[src/rtl/mem_access_ctrl_if.sv]
// Request/response and memory-wrapper bus of mem_access_ctrl.
// The master side (PC stage, datapath, wrapper) drives requests; the slave side is the controller.
interface mem_access_ctrl_if #(
    parameter int unsigned DATA_WIDTH = 32
);
    logic                  if_req_i;
    logic [31:0]           if_addr_i;
    logic                  if_ready_o;
    logic                  if_valid_o;
    logic [DATA_WIDTH-1:0] if_instr_o;
    logic                  if_err_o;

    logic                  dm_req_i;
    logic                  dm_we_i;
    logic [31:0]           dm_addr_i;
    logic [DATA_WIDTH-1:0] dm_wdata_i;
    logic                  dm_ready_o;
    logic                  dm_valid_o;
    logic [DATA_WIDTH-1:0] dm_rdata_o;
    logic                  dm_err_o;

    logic                  mem_we_o;
    logic                  mem_sel_o;
    logic [31:0]           mem_addr_o;
    logic [DATA_WIDTH-1:0] mem_wdata_o;
    logic [DATA_WIDTH-1:0] mem_rdata_i;

    modport master (
        output if_req_i, if_addr_i,
        output dm_req_i, dm_we_i, dm_addr_i, dm_wdata_i,
        output mem_rdata_i,
        input  if_ready_o, if_valid_o, if_instr_o, if_err_o,
        input  dm_ready_o, dm_valid_o, dm_rdata_o, dm_err_o,
        input  mem_we_o, mem_sel_o, mem_addr_o, mem_wdata_o
    );

    modport slave (
        input  if_req_i, if_addr_i,
        input  dm_req_i, dm_we_i, dm_addr_i, dm_wdata_i,
        input  mem_rdata_i,
        output if_ready_o, if_valid_o, if_instr_o, if_err_o,
        output dm_ready_o, dm_valid_o, dm_rdata_o, dm_err_o,
        output mem_we_o, mem_sel_o, mem_addr_o, mem_wdata_o
    );
endinterface

[src/rtl/mem_access_ctrl.sv]
// Round-robin fetch/data arbiter that range-checks each request and issues one
// single-cycle memory access, returning a one-cycle valid (with err) to the owner.
module mem_access_ctrl #(
    parameter int unsigned DATA_WIDTH   = 32,
    parameter int unsigned MEMORY_DEPTH = 64,
    parameter logic [31:0] TEXT_BASE    = 32'h0040_0000,
    parameter logic [31:0] DATA_BASE    = 32'h1001_0000
) (
    input logic              clk,
    input logic              rst,
    mem_access_ctrl_if.slave bus
);
    typedef enum logic [1:0] {IDLE, ACCESS, RESP, ERR} state_t;

    localparam logic [31:0] SPAN = 32'(4 * MEMORY_DEPTH);

    state_t      state;
    logic        last_fetch;
    logic        cap_data;
    logic        cap_we;
    logic        grant_data;
    logic        grant_fetch;
    logic [31:0] req_addr;
    logic [31:0] req_off;
    logic        req_legal;

    // Wrapping subtraction turns below-base addresses into huge offsets, so one compare covers both sides.
    always_comb begin
        grant_data  = 1'b0;
        grant_fetch = 1'b0;
        if (state == IDLE) begin
            grant_data  = bus.dm_req_i && (!bus.if_req_i || last_fetch);
            grant_fetch = bus.if_req_i && !grant_data;
        end
        req_addr  = grant_data ? bus.dm_addr_i : bus.if_addr_i;
        req_off   = req_addr - (grant_data ? DATA_BASE : TEXT_BASE);
        req_legal = (req_off < SPAN) && (req_addr[1:0] == 2'b00);
    end

    assign bus.dm_ready_o = grant_data;
    assign bus.if_ready_o = grant_fetch;

    always_ff @(posedge clk or posedge rst) begin
        if (rst) begin
            state           <= IDLE;
            last_fetch      <= 1'b1;
            cap_data        <= 1'b0;
            cap_we          <= 1'b0;
            bus.if_valid_o  <= 1'b0;
            bus.if_err_o    <= 1'b0;
            bus.if_instr_o  <= '0;
            bus.dm_valid_o  <= 1'b0;
            bus.dm_err_o    <= 1'b0;
            bus.dm_rdata_o  <= '0;
            bus.mem_we_o    <= 1'b0;
            bus.mem_sel_o   <= 1'b0;
            bus.mem_addr_o  <= '0;
            bus.mem_wdata_o <= '0;
        end else begin
            bus.if_valid_o <= 1'b0;
            bus.if_err_o   <= 1'b0;
            bus.dm_valid_o <= 1'b0;
            bus.dm_err_o   <= 1'b0;
            bus.mem_we_o   <= 1'b0;
            unique case (state)
                IDLE: begin
                    if (grant_data || grant_fetch) begin
                        cap_data   <= grant_data;
                        cap_we     <= grant_data && bus.dm_we_i;
                        last_fetch <= grant_fetch;
                        if (req_legal) begin
                            // mem_* only move on a legal access; an error leaves them holding.
                            state           <= ACCESS;
                            bus.mem_we_o    <= grant_data && bus.dm_we_i;
                            bus.mem_sel_o   <= grant_data;
                            bus.mem_addr_o  <= req_addr;
                            bus.mem_wdata_o <= grant_data ? bus.dm_wdata_i : '0;
                        end else begin
                            state <= ERR;
                            if (grant_data) begin
                                bus.dm_valid_o <= 1'b1;
                                bus.dm_err_o   <= 1'b1;
                            end else begin
                                bus.if_valid_o <= 1'b1;
                                bus.if_err_o   <= 1'b1;
                            end
                        end
                    end
                end
                ACCESS: begin
                    state <= RESP;
                    if (cap_data) begin
                        if (!cap_we) bus.dm_rdata_o <= bus.mem_rdata_i;
                        bus.dm_valid_o <= 1'b1;
                    end else begin
                        bus.if_instr_o <= bus.mem_rdata_i;
                        bus.if_valid_o <= 1'b1;
                    end
                end
                RESP:    state <= IDLE;
                ERR:     state <= IDLE;
                default: state <= IDLE;
            endcase
        end
    end
endmodule

[src/flat_wrapper.sv]
// flat-port wrapper written by rule: the top's interface ports become plain ports
module mem_access_ctrl_flat 
#(
    parameter int unsigned DATA_WIDTH   = 32,
    parameter int unsigned MEMORY_DEPTH = 64,
    parameter logic [31:0] TEXT_BASE    = 32'h0040_0000,
    parameter logic [31:0] DATA_BASE    = 32'h1001_0000
)
  (clk, rst, bus_if_req_i, bus_if_addr_i, bus_dm_req_i, bus_dm_we_i, bus_dm_addr_i, bus_dm_wdata_i, bus_mem_rdata_i, bus_if_ready_o, bus_if_valid_o, bus_if_instr_o, bus_if_err_o, bus_dm_ready_o, bus_dm_valid_o, bus_dm_rdata_o, bus_dm_err_o, bus_mem_we_o, bus_mem_sel_o, bus_mem_addr_o, bus_mem_wdata_o);
  mem_access_ctrl_if #(.DATA_WIDTH(DATA_WIDTH)) bus_i ();
  input logic clk;
  input logic rst;
  input wire logic [$bits(bus_i.if_req_i)-1:0] bus_if_req_i;
  input wire logic [$bits(bus_i.if_addr_i)-1:0] bus_if_addr_i;
  input wire logic [$bits(bus_i.dm_req_i)-1:0] bus_dm_req_i;
  input wire logic [$bits(bus_i.dm_we_i)-1:0] bus_dm_we_i;
  input wire logic [$bits(bus_i.dm_addr_i)-1:0] bus_dm_addr_i;
  input wire logic [$bits(bus_i.dm_wdata_i)-1:0] bus_dm_wdata_i;
  input wire logic [$bits(bus_i.mem_rdata_i)-1:0] bus_mem_rdata_i;
  output wire logic [$bits(bus_i.if_ready_o)-1:0] bus_if_ready_o;
  output wire logic [$bits(bus_i.if_valid_o)-1:0] bus_if_valid_o;
  output wire logic [$bits(bus_i.if_instr_o)-1:0] bus_if_instr_o;
  output wire logic [$bits(bus_i.if_err_o)-1:0] bus_if_err_o;
  output wire logic [$bits(bus_i.dm_ready_o)-1:0] bus_dm_ready_o;
  output wire logic [$bits(bus_i.dm_valid_o)-1:0] bus_dm_valid_o;
  output wire logic [$bits(bus_i.dm_rdata_o)-1:0] bus_dm_rdata_o;
  output wire logic [$bits(bus_i.dm_err_o)-1:0] bus_dm_err_o;
  output wire logic [$bits(bus_i.mem_we_o)-1:0] bus_mem_we_o;
  output wire logic [$bits(bus_i.mem_sel_o)-1:0] bus_mem_sel_o;
  output wire logic [$bits(bus_i.mem_addr_o)-1:0] bus_mem_addr_o;
  output wire logic [$bits(bus_i.mem_wdata_o)-1:0] bus_mem_wdata_o;
  assign bus_i.if_req_i = bus_if_req_i;
  assign bus_i.if_addr_i = bus_if_addr_i;
  assign bus_i.dm_req_i = bus_dm_req_i;
  assign bus_i.dm_we_i = bus_dm_we_i;
  assign bus_i.dm_addr_i = bus_dm_addr_i;
  assign bus_i.dm_wdata_i = bus_dm_wdata_i;
  assign bus_i.mem_rdata_i = bus_mem_rdata_i;
  assign bus_if_ready_o = bus_i.if_ready_o;
  assign bus_if_valid_o = bus_i.if_valid_o;
  assign bus_if_instr_o = bus_i.if_instr_o;
  assign bus_if_err_o = bus_i.if_err_o;
  assign bus_dm_ready_o = bus_i.dm_ready_o;
  assign bus_dm_valid_o = bus_i.dm_valid_o;
  assign bus_dm_rdata_o = bus_i.dm_rdata_o;
  assign bus_dm_err_o = bus_i.dm_err_o;
  assign bus_mem_we_o = bus_i.mem_we_o;
  assign bus_mem_sel_o = bus_i.mem_sel_o;
  assign bus_mem_addr_o = bus_i.mem_addr_o;
  assign bus_mem_wdata_o = bus_i.mem_wdata_o;
  mem_access_ctrl #(.DATA_WIDTH(DATA_WIDTH), .MEMORY_DEPTH(MEMORY_DEPTH), .TEXT_BASE(TEXT_BASE), .DATA_BASE(DATA_BASE)) u_core (.clk(clk), .rst(rst), .bus(bus_i));
endmodule
[config.mk]
export PLATFORM = asap7
export DESIGN_NAME = mem_access_ctrl_flat
export DESIGN_NICKNAME = d
export VERILOG_FILES = /design/src/rtl/mem_access_ctrl_if.sv /design/src/rtl/mem_access_ctrl.sv /design/src/flat_wrapper.sv
export SDC_FILE = /design/constraint.sdc
export NUM_CORES = 1
export LEC_CHECK = 0
export ABC_CLOCK_PERIOD_IN_PS = 465
export BUFFER_PORTS_ARGS = -buffer_cell BUFx3_ASAP7_75t_R
export CAP_MARGIN = 20
export CORE_ASPECT_RATIO = 1.25
export CORE_MARGIN = 2
export CORE_UTILIZATION = 25
export CORNER = TC
export DETAILED_ROUTE_END_ITERATION = 10
export PLACE_DENSITY = 0.56
export SKIP_CTS_REPAIR_TIMING = 1
export SLEW_MARGIN = 30
export SYNTH_ARGS = -nofsm -noshare
export SYNTH_HDL_FRONTEND = slang
export SYNTH_SLANG_ARGS = --single-unit
[constraint.sdc]
# times in ps, capacitances in fF
create_clock -name clk -period 465 [get_ports clk]
set_clock_uncertainty 10 [all_clocks]
set_input_delay 0 -clock clk [delete_from_list [all_inputs] [get_ports clk]]
set_output_delay 0 -clock clk [all_outputs]
set_load 2 [all_outputs]
# After elaboration in Yosys (flattened, before gate mapping)
# Index checks and enable logic that the tools add are counted.
[classes]
add_sub_neg = 1
n_lt_le_gt_ge = 1
eq_ne = 4
n_mux = 23
bitwise = 2
n_reduce_logical = 15
[op_table]
columns = ["operator", "count"]
rows = [
  ["two-way mux 32 bit", 2],
  ["< comparator 32 x 9 -> 1 bit, second input constant", 1],
  ["subtractor 32 bit", 1],
  ["two-way mux 29 bit", 1],
  ["two-way mux 1 bit", 15],
  ["case mux 2 bit (3 select lines)", 1],
  ["AND reduction 3 bit", 2],
  ["== test 2 bit, second input constant", 2],
  ["logical AND 1 bit", 4],
  ["zero test 2 bit", 2],
  ["two-way mux 2 bit", 2],
  ["case mux 1 bit (2 select lines)", 2],
  ["AND reduction 2 bit", 2],
  ["== test 2 x 1 -> 1 bit, second input constant", 1],
  ["zero test 1 bit", 2],
  ["logical OR 1 bit", 2],
  ["!= test 2 bit, second input constant", 1],
  ["NOT 1 bit", 2],
  ["OR reduction 2 bit", 1],
]
[word_totals]
ff_bits = 139
input_bits = 133

# Logic depth before layout (Yosys ltp)
# Gate-level depths: netlist of run 1.
[logic_depth]
ltp_word = 11
ltp_mapped = 9

# Worst setup path after synthesis of run 1
# OpenSTA, ideal clock, no wires.
[synth_timing]
kind = "register to register"
start = "register u_core.state[1]"
end = "register u_core.bus.mem_wdata_o[0] (netlist name)"
arrival_ps = 344.1
setup_slack_ps = 92.0
path_stages_with_launch = 9
synth_period_minus_slack_ps = 373.0
cell_sequence = "DFFASRHQNx1 -> AND3x4 -> BUFx4f -> AO21x1 -> AO222x2 -> AOI211x1 -> AND3x4 -> BUFx6f -> AO22x2"
[synth_via]
elab_chain_cells = 7
elab_cells_between_ends = 12
[synth_rtl]
columns = ["element", "line_no", "source"]
rows = [
  ["start, declared", "mem_access_ctrl.sv:17", "state_t state;"],
  ["start signal, assigned", "mem_access_ctrl.sv:45", "state <= IDLE;"],
  ["start signal, assigned", "mem_access_ctrl.sv:73", "state <= ACCESS;"],
  ["start signal, assigned", "mem_access_ctrl.sv:79", "state <= ERR;"],
  ["zero test 2 bit (*)", "mem_access_ctrl.sv:31, mem_access_ctrl.sv:65", ""],
  ["two-way mux 1 bit", "mem_access_ctrl.sv:31", "if (state == IDLE) begin"],
  ["two-way mux 32 bit / two-way mux 29 bit (equally long branches)", "mem_access_ctrl.sv:35, mem_access_ctrl.sv:36", ""],
  ["subtractor 32 bit", "mem_access_ctrl.sv:36", "req_off = req_addr - (grant_data ? DATA_BASE : TEXT_BASE);"],
  ["< comparator 32 x 9 -> 1 bit", "mem_access_ctrl.sv:37", "req_legal = (req_off < SPAN) && (req_addr[1:0] == 2'b00);"],
  ["logical AND 1 bit", "mem_access_ctrl.sv:37", ""],
  ["AND reduction 3 bit (no source line)", "n/a", ""],
]
# Mark *: on every way between the ends. The rest lies on a longest branch, timed or not.
# A chain may end at the register's enable or synchronous reset.

# Worst setup path after layout of run 1
[layout_timing]
start = "register u_core.last_fetch"
end = "register u_core.bus.mem_addr_o[24] (netlist name)"
[layout_via]
elab_chain_cells = 8
elab_cells_between_ends = 14
[layout_rtl]
columns = ["element", "line_no", "source"]
rows = [
  ["start, declared", "mem_access_ctrl.sv:18", "logic last_fetch;"],
  ["start signal, assigned", "mem_access_ctrl.sv:70", "last_fetch <= grant_fetch;"],
  ["logical OR 1 bit (*)", "mem_access_ctrl.sv:32", "grant_data = bus.dm_req_i && (!bus.if_req_i || last_fetch);"],
  ["logical AND 1 bit (*)", "mem_access_ctrl.sv:32", ""],
  ["two-way mux 1 bit", "mem_access_ctrl.sv:31", ""],
  ["two-way mux 32 bit / two-way mux 29 bit (equally long branches)", "mem_access_ctrl.sv:35, mem_access_ctrl.sv:36", ""],
  ["subtractor 32 bit", "mem_access_ctrl.sv:36", ""],
  ["< comparator 32 x 9 -> 1 bit", "mem_access_ctrl.sv:37", ""],
  ["logical AND 1 bit", "mem_access_ctrl.sv:37", ""],
  ["AND reduction 3 bit (no source line)", "n/a", ""],
]
# Marked as above.

==> impl_metrics.json, run 1 <==
{
  "min_from": "bus_if_addr_i[7]",
  "ys_types": 35,
  "row_count": 79,
  "critical_path.cell_chain": "NAND2x1 -> NAND2x2 -> INVx1 -> OR4x1 -> AO211x2 -> OR3x1 -> BUFx6f -> AND2x2",
  "syn2layout_area_growth_pct": 62.2,
  "cp-start-kind": "register",
  "final-hold-violation-count": 47,
  "port_buffers": 268,
  "cts.clk_slew.worst_paths_ps": 13,
  "maxSlewHeadroom": 0.482,
  "syn_inst": 607,
  "grt_pass1_wl_mm": 4.00,
  "reg2regPathDepth": 8,
  "grt_pass1_vias": 6682,
  "rsz0062_at_grt": "no",
  "netlist.area_leader.share": 0.570,
  "drive_gt1_frac": 0.544,
  "m3_length_mm": 1.43,
  "tightest_slew_ps": 166,
  "leakage_nw": 123,
  "worst-path-max-fanout": 64,
  "htree_levels": 4,
  "hpwlAfterDp_mm": 2.11,
  "async_reset_ff_frac": 1.00,
  "numCtsBuffers": 17,
  "required_ps": 523,
  "synth.area.top_cells": "DFFASRHQNx1, OA21x2, INVx1, AO22x2, AO21x1",
  "instances_no_fill": 1419,
  "slowest_stage": "DFFASRHQNx1",
  "gr-total-overflow": 0,
  "grt.total_usage": 0.0602,
  "synth_common_cells": "INVx1, DFFASRHQNx1, OA21x2, AO21x1, NAND2x1",
  "postRouteAntennaNets": 0,
  "power_density_nw_per_um2": 11000,
  "layout.nets": 1381,
  "cp.arrival_ps": 507,
  "clockRootBuffer": "BUFx8",
  "routed-wl-m4_um": 293,
  "grt_max_degree": 83,
  "crit_family": "simple AND/OR/NAND/NOR gates",
  "drtIter0Drc": 141,
  "holdPathStages": 4,
  "initial_utilization": 0.253,
  "insertion_delay_ps": 79,
  "avgSynthCellArea_um2": 0.152,
  "setup_viol": 0,
  "reg2reg_from": "u_core.last_fetch",
  "synth.most_common_cell": "INVx1",
  "critPathKind": "register to register",
  "regToRegSetupSlack_ps": 17,
  "drv_cap": 0,
  "ir_worst_vdd_v": 0.00337,
  "crit_buf_inv": 2,
  "routed_wl_mm": 2.89,
  "final-max-slew-violation-count": 0,
  "synth_seq_cells": 139,
  "detail_route.drc_violations": 0,
  "status": "finished with violations",
  "cts_tree": "built",
  "die_x_um": 21.2,
  "ios": 269,
  "die_h_um": 25.5,
  "synth_ff_type": "DFFASRHQNx1",
  "m2_length_um": 954,
  "period_needed_ps": 448,
  "fmaxAchievable_mhz": 2230,
  "period_share": 0.964,
  "clk_path_buf_depth": 2,
  "routabilityCongestion": 0.544,
  "r2r_end": "u_core.bus.mem_addr_o[24]",
  "place_inst": 1148,
  "hp-class": "input port to register",
  "whs_ps": -39.7,
  "hold_end": "u_core.bus.mem_addr_o[7]",
  "cpPeakStageDelay_ps": 72,
  "vias": 8145,
  "wire_per_inst_um": 2.04,
  "core_um2": 365,
  "failed_checks": "negative hold slack",
  "setup_tns_ps": 0,
  "ys_seq_area_frac": 0.570,
  "yosysTopAreaCell": "DFFASRHQNx1",
  "netlist_area_um2": 92.5,
  "endpoint_kind": "register",
  "cts_num_sinks": 139,
  "num_antenna_cells": 0,
  "die_area_um2": 541,
  "yosysWarningCount": 1,
  "drtPass1Iterations": 3,
  "viasPerCell": 5.74
}
cells by family after synthesis:
logic type / Yosys count / synth area share
flops: 139 / 0.570
simple gates: 116 / 0.121
other cells: 1 / 0.000473
compound gates: 175 / 0.212
buf+inv: 176 / 0.0974
registers in the layout, indices dropped and copies added (netlist names):
signal / flops
u_core.cap_data: 1
u_core.bus.dm_err_o: 1
u_core.bus.dm_valid_o: 1
u_core.last_fetch: 1
u_core.bus.mem_addr_o: 32
u_core.bus.mem_wdata_o: 32
u_core.bus.if_instr_o: 32
u_core.bus.dm_rdata_o: 32
u_core.bus.if_err_o: 1
u_core.bus.mem_we_o: 1
u_core.bus.if_valid_o: 1
u_core.state: 2
u_core.bus.mem_sel_o: 1
u_core.cap_we: 1
cell usage in the layout, fill, tap and decap left out, types with 10 or more instances in the layout:
cell type    count
AND2x2          27
AND4x1          10
AO21x1          46
AO22x2          31
BUFx16f         17
BUFx2          239
BUFx3          275
DFFASRHQNx1    139
INVx1          143
NAND2x1         35
OA21x2          68
OR3x1           10
OR4x1           15
TIEHIx1        139
worst max-delay path by stage:
stage	startpoint	end	slack, ps	cells past startpoint
5_1_grt	u_core.last_fetch	u_core.bus.mem_addr_o[15]	25	8
4_1_cts	u_core.last_fetch	u_core.bus.mem_addr_o[24]	54	8
6_report	u_core.last_fetch	u_core.bus.mem_addr_o[24]	17	8
2_1_floorplan	u_core.state[1]	u_core.bus.mem_wdata_o[0]	92	8
3_5_place_dp	u_core.last_fetch	u_core.bus.mem_wdata_o[6]	59	8
3_3_place_gp	u_core.last_fetch	u_core.bus.mem_wdata_o[6]	63	8
worst register-to-register path, stage delays in order, from the launching register on:
cell and delay (ps):
DFFASRHQNx1 72, NAND2x1 51, NAND2x2 55, INVx1 21, OR4x1 42, AO211x2 28
OR3x1 32, BUFx6f 29, AND2x2 99
stage by stage:
| step | setup slack (ps) | total power, mW | hold slack, ps | instance area [µm²] | utilization |
|---|---|---|---|---|---|
| floorplan | 92.0 | 0.895 | -8.18 | 98.5 | - |
| global placement | 62.9 | 1.10 | 11.7 | 125 | 0.342 |
| detailed placement | 58.5 | 1.10 | 11.3 | 125 | 0.342 |
| CTS | 54.2 | 1.57 | -76.0 | 132 | 0.362 |
| global route | 25.2 | 1.71 | -43.4 | 150 | 0.411 |
| finish | 16.7 | 1.65 | -39.7 | 150 | 0.411 |
power breakdown:
group          internal [mW]  leakage [nW]  total, mW  switching [mW]
Combinational          0.383          88.5      0.702           0.319
Sequential             0.427          23.1      0.480          0.0523
Clock                  0.302          10.9      0.466           0.164
Total                   1.11           123       1.65           0.536
layer usage:
layer | GRT usage | up-vias | share of wire
M7 | 0 | - | 0
M6 | 0 | 0 | 0
M5 | 0.0370 | 0 | 0.075
M4 | 0.0349 | 188 | 0.10
M3 | 0.117 | 490 | 0.49
M2 | 0.109 | 4365 | 0.33
M1 | - | 3102 | -
cell type report:
type | count | area, µm²
timing repair buffer | 516 | 42.4
tap | 158 | 4.61
fill | 1850 | 215
tie | 139 | 6.08
sequential | 139 | 52.7
clock inverter | 7 | 0.627
multi-input combinational | 291 | 30.7
inverter | 144 | 6.34
clock buffer | 25 | 6.59
Power figures use the tool's default switching activity.
==> run 2: changes to the inputs <==
--- a/config.mk
+++ b/config.mk
@@ -10,10 +10,10 @@
 export CAP_MARGIN = 20
 export CORE_ASPECT_RATIO = 1.25
 export CORE_MARGIN = 2
-export CORE_UTILIZATION = 25
+export CORE_UTILIZATION = 46
 export CORNER = TC
 export DETAILED_ROUTE_END_ITERATION = 10
-export PLACE_DENSITY = 0.56
+export PLACE_DENSITY = 0.85
 export SKIP_CTS_REPAIR_TIMING = 1
 export SLEW_MARGIN = 30
 export SYNTH_ARGS = -nofsm -noshare
==> run 2 against run 1 <==
  * Design area down 2.3%
  * The run still ends with negative hold slack unresolved
  * Critical endpoint is now u_core.bus.mem_wdata_o[10]
  * Worst hold slack worse by 31 ps
  * Highest routed layer is now M7
  * Die area down 39%
  * Critical path depth up 1
  * Register-to-register slack better by 17 ps
  * Power down 7.7%
  * Maximum frequency up 3.9%
  * Cell count down 3.5%
  * Clock power down 27%
  * Sequential power up 1%
  * Sequential cell count unchanged
==> impl_metrics.json, run 2 (same netlist as run 1, synthesis figures left out) <==
{
  "drive_gt1_frac": 0.541,
  "dpl_cell_area_um2": 124,
  "hpwlAfterDp_mm": 2.00,
  "numCtsBuffers": 17,
  "period_share": 0.928,
  "rsz0062_at_grt": "no",
  "fmaxAchievable_mhz": 2320,
  "grt_max_degree": 92,
  "hp-class": "input port to register",
  "port_buffers": 268,
  "layout.nets": 1373,
  "routabilityCongestion": 0.588,
  "viasPerCell": 6.08,
  "status": "finished with violations",
  "row_count": 58,
  "clk_path_buf_depth": 2,
  "drtPass1Iterations": 4,
  "setup_viol": 0,
  "pre_cts_ws_ps": 67.0,
  "num_antenna_cells": 0,
  "final_area_um2": 147,
  "regToRegSetupSlack_ps": 33,
  "place_inst": 1106,
  "layout_common_cells": "BUFx3, BUFx2, INVx1",
  "cts_num_sinks": 139,
  "required_ps": 531,
  "ios": 269,
  "detail_route.drc_violations": 0,
  "drv_cap": 0,
  "wire_per_inst_um": 2.18,
  "drtIter0Drc": 188,
  "worst-path-max-fanout": 64,
  "grt_pass1_vias": 6848,
  "final_common_cell": "BUFx3",
  "clockRootBuffer": "BUFx4",
  "cp-start-kind": "register",
  "insertion_delay_ps": 83,
  "ir_worst_vdd_v": 0.00475,
  "final-hold-violation-count": 73,
  "setup_slack_ps": 33.4,
  "vias": 8329,
  "grt.total_usage": 0.0898,
  "die_h_um": 19.9,
  "postRouteAntennaNets": 0,
  "routed_wl_mm": 2.98,
  "core_um2": 197,
  "power_density_nw_per_um2": 10400,
  "instances_no_fill": 1369,
  "die_area_um2": 331,
  "cp.arrival_ps": 498,
  "syn2layout_area_growth_pct": 58.5,
  "cts.clk_slew.worst_paths_ps": 17,
  "gr-total-overflow": 0,
  "whs_ps": -71.1,
  "failed_checks": "negative hold slack",
  "grt_pass1_wl_mm": 3.75,
  "total_power_mw": 1.52,
  "htree_levels": 4,
  "maxSlewHeadroom": 0.614,
  "cts_tree": "built",
  "initial_utilization": 0.469,
  "final-max-slew-violation-count": 0,
  "critPathKind": "register to register",
  "period_needed_ps": 432,
  "setup_tns_ps": 0,
  "leakage_nw": 119,
  "post-route-util": 0.744,
  "die_x_um": 16.7,
  "tightest_slew_ps": 124,
  "endpoint_kind": "register"
}
run 2: cell count changes in the layout (fill, tap and decap cells not counted), sizes merged:
| cell | before | now |
|---|---|---|
| CKINVDC | 0 | 3 |
| INV | 151 | 156 |
| BUF | 541 | 525 |
run 2: power by group:
group	internal, mW	switching [mW]
Combinational	0.374	0.322
Sequential	0.426	0.0596
Clock	0.171	0.168
run 2: final timing paths:
check                                    startpoint                    endpoint  cells after the start
min reg2reg                u_core.bus.mem_addr_o[3]    u_core.bus.mem_addr_o[3]                      1
max in group asynchronous                       rst   u_core.bus.if_instr_o[22]                      9
min                             bus_mem_rdata_i[15]   u_core.bus.if_instr_o[15]                      2
max reg2reg                       u_core.last_fetch  u_core.bus.mem_wdata_o[10]                      9
min in group asynchronous                       rst   u_core.bus.mem_addr_o[30]                      7
max                               u_core.last_fetch  u_core.bus.mem_wdata_o[10]                      9
run 2: layout make-up:
cell class / count / area, µm²
Tie cell: 139 / 6.08
Fill cell: 810 / 50.4
Timing Repair Buffer: 508 / 41.8
Sequential cell: 139 / 52.7
Tap cell: 116 / 3.38
Clock inverter: 15 / 2.23
Inverter: 144 / 6.34
Multi-Input combinational cell: 291 / 30.7
Clock buffer: 17 / 3.37
run 2: routing by layer:
layer	up-vias	global-route usage	routed length (µm)
M4	207	0.0467	342
M6	2	0	1
M5	4	0.0622	294
M2	4324	0.161	814
M1	3086	-	-
M3	706	0.176	1520
M7	-	0	2
run 2: worst max-delay path, stage by stage (launching register included):
cell         delay [ps]
DFFASRHQNx1          74
NAND2x1              51
NAND2x2              52
INVx1                20
OR4x1                42
AO211x2              28
OR3x1                32
BUFx6f               40
AO22x2               40
BUFx2                20
